## config.mk

```make
export PLATFORM = asap7
export DESIGN_NAME = alu_mdu
export DESIGN_NICKNAME = d
export VERILOG_FILES = /design/src/rtl/alu_mdu.sv
export SDC_FILE = /design/constraint.sdc
export NUM_CORES = 1
export LEC_CHECK = 0
export BUFFER_PORTS_ARGS = -buffer_cell BUFx2_ASAP7_75t_R
export CAP_MARGIN = 30
export CORE_UTILIZATION = 30
export CORNER = BC
export DETAILED_ROUTE_END_ITERATION = 6
export PLACE_DENSITY = 0.46
export SYNTH_ARGS = -nofsm -noshare
export SYNTH_HDL_FRONTEND = slang
export SYNTH_SLANG_ARGS = --single-unit
```

## constraint.sdc

```tcl
# times in ps, capacitances in fF
create_clock -name clk -period 500 [get_ports clk]
set_input_delay 25 -clock clk [delete_from_list [all_inputs] [get_ports clk]]
set_output_delay 25 -clock clk [all_outputs]
set_load 3 [all_outputs]
```

## src/rtl/alu_mdu.sv

```systemverilog
// Registered execute-stage ALU with an iterative unsigned multiply/divide unit.
// Ports: clk, rst, start, ALUctr, ovf_chk, A, B -> busy, done, lo, hi, Zero, OF, div_zero.
// Optional: define ALU_MDU_DIV_EN to build the restoring divider (DIVU).
module alu_mdu #(
  parameter int W  = 32,
  parameter int CW = 6
) (
  input  logic         clk,
  input  logic         rst,
  input  logic         start,
  input  logic [3:0]   ALUctr,
  input  logic         ovf_chk,
  input  logic [W-1:0] A,
  input  logic [W-1:0] B,
  output logic         busy,
  output logic         done,
  output logic [W-1:0] lo,
  output logic [W-1:0] hi,
  output logic         Zero,
  output logic         OF,
  output logic         div_zero
);

  localparam logic [3:0] OP_ADD   = 4'b0000;
  localparam logic [3:0] OP_SUB   = 4'b0001;
  localparam logic [3:0] OP_OR    = 4'b0010;
  localparam logic [3:0] OP_PASSB = 4'b0011;
  localparam logic [3:0] OP_AND   = 4'b0100;
  localparam logic [3:0] OP_XOR   = 4'b0101;
  localparam logic [3:0] OP_SLT   = 4'b0110;
  localparam logic [3:0] OP_SLTU  = 4'b0111;
  localparam logic [3:0] OP_MULU  = 4'b1000;
`ifdef ALU_MDU_DIV_EN
  localparam logic [3:0] OP_DIVU  = 4'b1001;
`endif

  localparam logic [CW-1:0] LAST = CW'(W - 1);

  typedef enum logic {IDLE, RUN} state_t;

  state_t state, state_n;

  logic [CW-1:0] cnt;
  // ph: product high / partial remainder
  // pl: multiplier / dividend-quotient
  logic [W-1:0]  ph, pl, mcand;
  logic [W-1:0]  ph_n, pl_n;
  logic [W:0]    madd;
`ifdef ALU_MDU_DIV_EN
  logic          is_div;
  logic [W:0]    shl, trial;
`endif

  logic [W-1:0]  sum, diff, r_lo, r_hi;
  logic          r_of, r_dz, r_iter, trap;
  logic          accept, last;

  assign busy   = (state == RUN);
  assign accept = start && (state == IDLE);
  assign last   = (cnt == LAST);

  always_comb begin
    sum    = A + B;
    diff   = A - B;
    r_lo   = '0;
    r_hi   = '0;
    r_of   = 1'b0;
    r_dz   = 1'b0;
    r_iter = 1'b0;
    case (ALUctr)
      OP_ADD: begin
        r_lo = sum;
        r_of = (A[W-1] == B[W-1]) && (sum[W-1] != A[W-1]);
      end
      OP_SUB: begin
        r_lo = diff;
        r_of = (A[W-1] != B[W-1]) && (diff[W-1] != A[W-1]);
      end
      OP_OR:    r_lo = A | B;
      OP_PASSB: r_lo = B;
      OP_AND:   r_lo = A & B;
      OP_XOR:   r_lo = A ^ B;
      OP_SLT:   r_lo = {{(W-1){1'b0}}, $signed(A) < $signed(B)};
      OP_SLTU:  r_lo = {{(W-1){1'b0}}, A < B};
      OP_MULU:  r_iter = 1'b1;
`ifdef ALU_MDU_DIV_EN
      OP_DIVU: begin
        // Divide by zero resolves in one cycle without iterating.
        if (B == '0) begin
          r_lo = '1;
          r_hi = A;
          r_dz = 1'b1;
        end else begin
          r_iter = 1'b1;
        end
      end
`endif
      default: ;
    endcase
    trap = r_of && ovf_chk;
  end

  // One iteration step: shift-add multiply, or restoring divide.
  always_comb begin
    madd = {1'b0, ph} + (pl[0] ? {1'b0, mcand} : '0);
    ph_n = madd[W:1];
    pl_n = {madd[0], pl[W-1:1]};
`ifdef ALU_MDU_DIV_EN
    shl   = {ph, pl[W-1]};
    trial = shl - {1'b0, mcand};
    if (is_div) begin
      if (!trial[W]) begin
        ph_n = trial[W-1:0];
        pl_n = {pl[W-2:0], 1'b1};
      end else begin
        ph_n = shl[W-1:0];
        pl_n = {pl[W-2:0], 1'b0};
      end
    end
`endif
  end

  always_comb begin
    state_n = state;
    case (state)
      IDLE: if (accept && r_iter) state_n = RUN;
      RUN:  if (last) state_n = IDLE;
      default: state_n = IDLE;
    endcase
  end

  always_ff @(posedge clk or posedge rst) begin
    if (rst) state <= IDLE;
    else     state <= state_n;
  end

  always_ff @(posedge clk or posedge rst) begin
    if (rst) begin
      cnt      <= '0;
      ph       <= '0;
      pl       <= '0;
      mcand    <= '0;
      done     <= 1'b0;
      lo       <= '0;
      hi       <= '0;
      Zero     <= 1'b0;
      OF       <= 1'b0;
      div_zero <= 1'b0;
`ifdef ALU_MDU_DIV_EN
      is_div   <= 1'b0;
`endif
    end else begin
      done <= 1'b0;
      if (state == RUN) begin
        ph  <= ph_n;
        pl  <= pl_n;
        cnt <= cnt + CW'(1);
        if (last) begin
          cnt      <= '0;
          done     <= 1'b1;
          lo       <= pl_n;
          hi       <= ph_n;
          Zero     <= (pl_n == '0);
          OF       <= 1'b0;
          div_zero <= 1'b0;
        end
      end else if (accept) begin
        if (r_iter) begin
          ph    <= '0;
          pl    <= B;
          mcand <= A;
          cnt   <= '0;
`ifdef ALU_MDU_DIV_EN
          is_div <= (ALUctr == OP_DIVU);
          if (ALUctr == OP_DIVU) begin
            pl    <= A;
            mcand <= B;
          end
`endif
        end else begin
          done     <= 1'b1;
          OF       <= trap;
          div_zero <= r_dz;
          // A trapped overflow suppresses writeback.
          if (!trap) begin
            lo   <= r_lo;
            hi   <= r_hi;
            Zero <= (r_lo == '0);
          end else begin
            Zero <= (lo == '0);
          end
        end
      end
    end
  end

endmodule

```

==> flow_summary_export.csv <==
group,metric,value,unit
route,wl,8.13,mm
floorplanning,initial_core_util,30.1,%
route,dr_wl_m3,3.89,mm
timing,final_hold_viol_count,0,
timing,rsz0062_at_grt,"false",
floorplanning,core_area,836,µm²
min_path,hold-path-endpoint,"pl[27]$_DFFE_PP0P_",
route,vias,20800,
timing,worst_slack,94.9,ps
timing,timing_worst_slew_pin_value,181,ps
timing,finClkSkew,8.24,ps
synthesis,synth-seq-area-share,25.6,%
placement,routabilityCongestion,0.602,
global_routing,grt_pass1_vias,17900,
critical_path,reg2reg_slack,95,ps
critical_path,r2r_start,"mcand[0]$_DFFE_PP0P_",
synthesis,syn_inst,2013,
clock_tree,clockBufferDepth,2,
pwr,switching_share,41.9,%
critical_path,worst_setup_path_end_kind,"flip-flop",
synthesis,synthXorXnorAreaFrac,10.7,%
placement,hpwl,6.43,mm
clock_tree,clkLatencyLatePin,65,ps
final_layout,drive_above_1_share,36.9,%
final_layout,stdcell_count,2546,
min_path,hold_start,"B[27]",
pwr,power_frac_seq,24.7,%
route,first_pass_iters,4,
global_routing,grt_max_degree,94,
route,drc,0,
route,wl_m4,682,µm
route,drtIter0Drc,492,
synthesis,synth.distinct_cells,49,
floorplanning,die_h,31.0,µm
critical_path,r2r_cells,15,
clock_tree,htree_levels,4,
floorplanning,num_rows,107,
flow_run,max-cap-violations,0,
global_routing,grt.overflow.total,0,
pwr,clkPwrFrac,13.7,%
synthesis,synth_comb_area_leader,"compound AO/OA/AOI/OAI gates",
timing,max_slew_margin,43.4,%
placement,portBuffers,139,
critical_path,cp_cell_sequence,"OR3x1 -> INVx1 -> FAx1 -> AO221x1 -> NOR2x1 -> OA211x2 -> OA21x2 -> AO221x1 -> AO21x1 -> AND3x1 -> OR2x2 -> AO21x1 -> AO21x1 -> XNOR2x2 -> OAI22x1",
route,vias_per_cell,8.16,
placement,placedCellCount,2452,
timing,clock.fmax,2470,MHz
route,wl_per_cell,3.19,µm
route,drt-m2-wl,3.41,mm
route,antenna_left,0,
timing,period_share,81.0,%
critical_path,crit_type,"flip-flop to flip-flop",
final_layout,syn_to_final_growth,11.4,%
critical_path,path_common_cell,"AO21x1",
critical_path,cp.arrival,454,ps
critical_path,cp_top_family,"compound AO/OA/AOI/OAI gates",
floorplanning,dieArea,960,µm²
critical_path,critPathMaxFanout,4,
min_path,holdPathStages,3,
status,status,"finished, final reports clean",
pwr,power_frac_comb,61.6,%
clock_tree,clock-root-buffer,"BUFx8",
synthesis,async_reset_ff_share,100,%
pwr,power_density,16100,mW/mm²
pwr,p_sw,0.00190,W
critical_path,crit_slowest_cell,"DFFASRHQNx1",
critical_path,r2r_end,"hi[29]$_DFFE_PP0P_",
timing,fin_crit,405,ps
critical_path,max_stage_delay,58,ps
pwr,leakage,161,nW
clock_tree,cts_tree,"done",
synthesis,synth_ff_type,"DFFASRHQNx1",
synthesis,synth_area,252,µm²
critical_path,crit_path_start_kind,"flip-flop",
floorplanning,die_x,31.0,µm
clock_tree,cts.clk_slew.worst_paths,13,ps
synthesis,avgSynthCellArea,0.125,µm²
synthesis,yosys_warnings,1,
timing,drv_slew,0,
clock_tree,cts_sinks,170,
timing,finalSetupViolCount,0,
synthesis,synth_compound_area_share,32.5,%
final_layout,antenna_cells,0,
clock_tree,cts_resized,0,
pwr,irDropWorstVdd,4.58,mV
critical_path,cp.required,548,ps
pwr,intPower,0.00262,W
floorplanning,io_pins,141,
synthesis,synth_fa_ha_area_share,2.14,%
global_routing,grt_pass1_wl,11.5,mm
critical_path,critPathBufInv,1,
timing,setup-tns-final,0,ps
placement,preCtsSetupSlack,76.6,ps
min_path,hold_path.class,"input pin to flip-flop",
global_routing,grt_use_total,9.94,%
synthesis,synth-simple-area-share,20.7,%
synthesis,ys_seq_elements,170,
final_layout,num-nets-final,2339,
clock_tree,numCtsBuffers,17,
worst reg2reg max path: stages, from the launching register on:
cell and delay [ps]:
DFFASRHQNx1 58, OR3x1 31, INVx1 12, FAx1 24
AO221x1 29, NOR2x1 11, OA211x2 23, OA21x2 20
AO221x1 26, AO21x1 26, AND3x1 28, OR2x2 22
AO21x1 23, AO21x1 19, XNOR2x2 27, OAI22x1 11
repair_timing:
action	CTS	global route
hold buffers	56	6
setup buffers	0	0
hold endpoints to repair	62	9
per-layer routing:
metal	GRT usage (%)	part of all wire [%]
M7	0	0
M6	0	0
M5	1.68	1.9
M4	3.13	8.4
M3	19.6	48
M2	24.0	42
metrics by stage:
stage / instance area (µm²) / utilization (%) / hold WS (ps) / power [W]
detailed placement: 268 / 32.0 / 38.8 / 0.00390
CTS: 280 / 33.5 / 0.180 / 0.00454
finish: 281 / 33.6 / 5.52 / 0.00452
global route: 281 / 33.6 / 2.20 / 0.00468
floorplan: 259 / - / 36.9 / 0.00352
global placement: 267 / 32.0 / 38.3 / 0.00390
registers in the layout (all words and copies together) (netlist names):
register  cells
hi           32
lo           32
mcand        32
ph           32
pl           32
cnt           6
OF            1
Zero          1
busy          1
done          1
cells in the final DEF (no fill, tap or decap), types with 82 or more instances in the layout:
| cell type | synthesis | layout |
|---|---|---|
| AO21x1 | 219 | 218 |
| BUFx2 | 153 | 201 |
| INVx1 | 186 | 184 |
| DFFASRHQNx1 | 170 | 170 |
| TIEHIx1 | 1 | 170 |
| AND2x2 | 130 | 130 |
| AND3x1 | 112 | 112 |
| NAND2x1 | 99 | 99 |
| XNOR2x2 | 96 | 96 |
| OA21x2 | 82 | 82 |
power by group through the flow:
stage,logic (W),clock network (W),registers (W)
after floorplan,0.00248,0,0.00104
after global placement,0.00277,0,0.00112
after detailed placement,0.00278,0,0.00112
after CTS,0.00279,0.000629,0.00111
after global routing,0.00290,0.000647,0.00113
final,0.00278,0.000621,0.00111
logic make-up (layout without fill, tap and decap cells):
logic type / after synthesis / after routing
buffers and inverters: 354 / 450
adder cells (fa/ha/maj): 40 / 40
flip-flops: 170 / 170
XOR/XNOR: 168 / 168
other: 2 / 171
AO/OA/AOI/OAI: 702 / 702
AND/OR/NAND/NOR: 577 / 577
how the worst max path moves through the flow:
stage	endpoint	cells after the start	start	slack, ps
after floorplan	ph[29]$_DFFE_PP0P_	19	pl[0]$_DFFE_PP0P_	16
after global placement	lo[14]$_DFFE_PP0P_	16	B[0]	82
after detailed placement	lo[11]$_DFFE_PP0P_	16	B[0]	77
after CTS	hi[29]$_DFFE_PP0P_	15	mcand[0]$_DFFE_PP0P_	99
after global routing	ph[29]$_DFFE_PP0P_	15	mcand[0]$_DFFE_PP0P_	82
final	hi[29]$_DFFE_PP0P_	15	mcand[0]$_DFFE_PP0P_	95
synthesized netlist by cell type, types with 37 or more instances:
master       count  share of area (%)
AO21x1         219                7.6
INVx1          186                3.2
DFFASRHQNx1    170                 26
BUFx2          153                4.4
AND2x2         130                4.5
AND3x1         112                3.9
NAND2x1         99                3.4
XNOR2x2         96                6.1
OA21x2          82                3.3
NOR2x1          81                2.8
XOR2x2          71                4.5
OA211x2         70                3.2
AOI21x1         56                2.6
AO22x1          50                2.6
OR2x2           50                1.7
OAI21x1         43                2.0
MAJx2           38                2.0
AND4x1          37                1.5
layout make-up:
type	count	area [µm²]
well taps	268	7.81
clock inverters	13	2.74
flip-flops and latches	170	64.4
clock buffers	19	5.72
fillers	4191	555
inverters	187	8.24
multi-input cells	1487	166
repair buffers	231	18.0
tie cells	171	7.48
No activity file was read; power rests on OpenSTA's default activity.
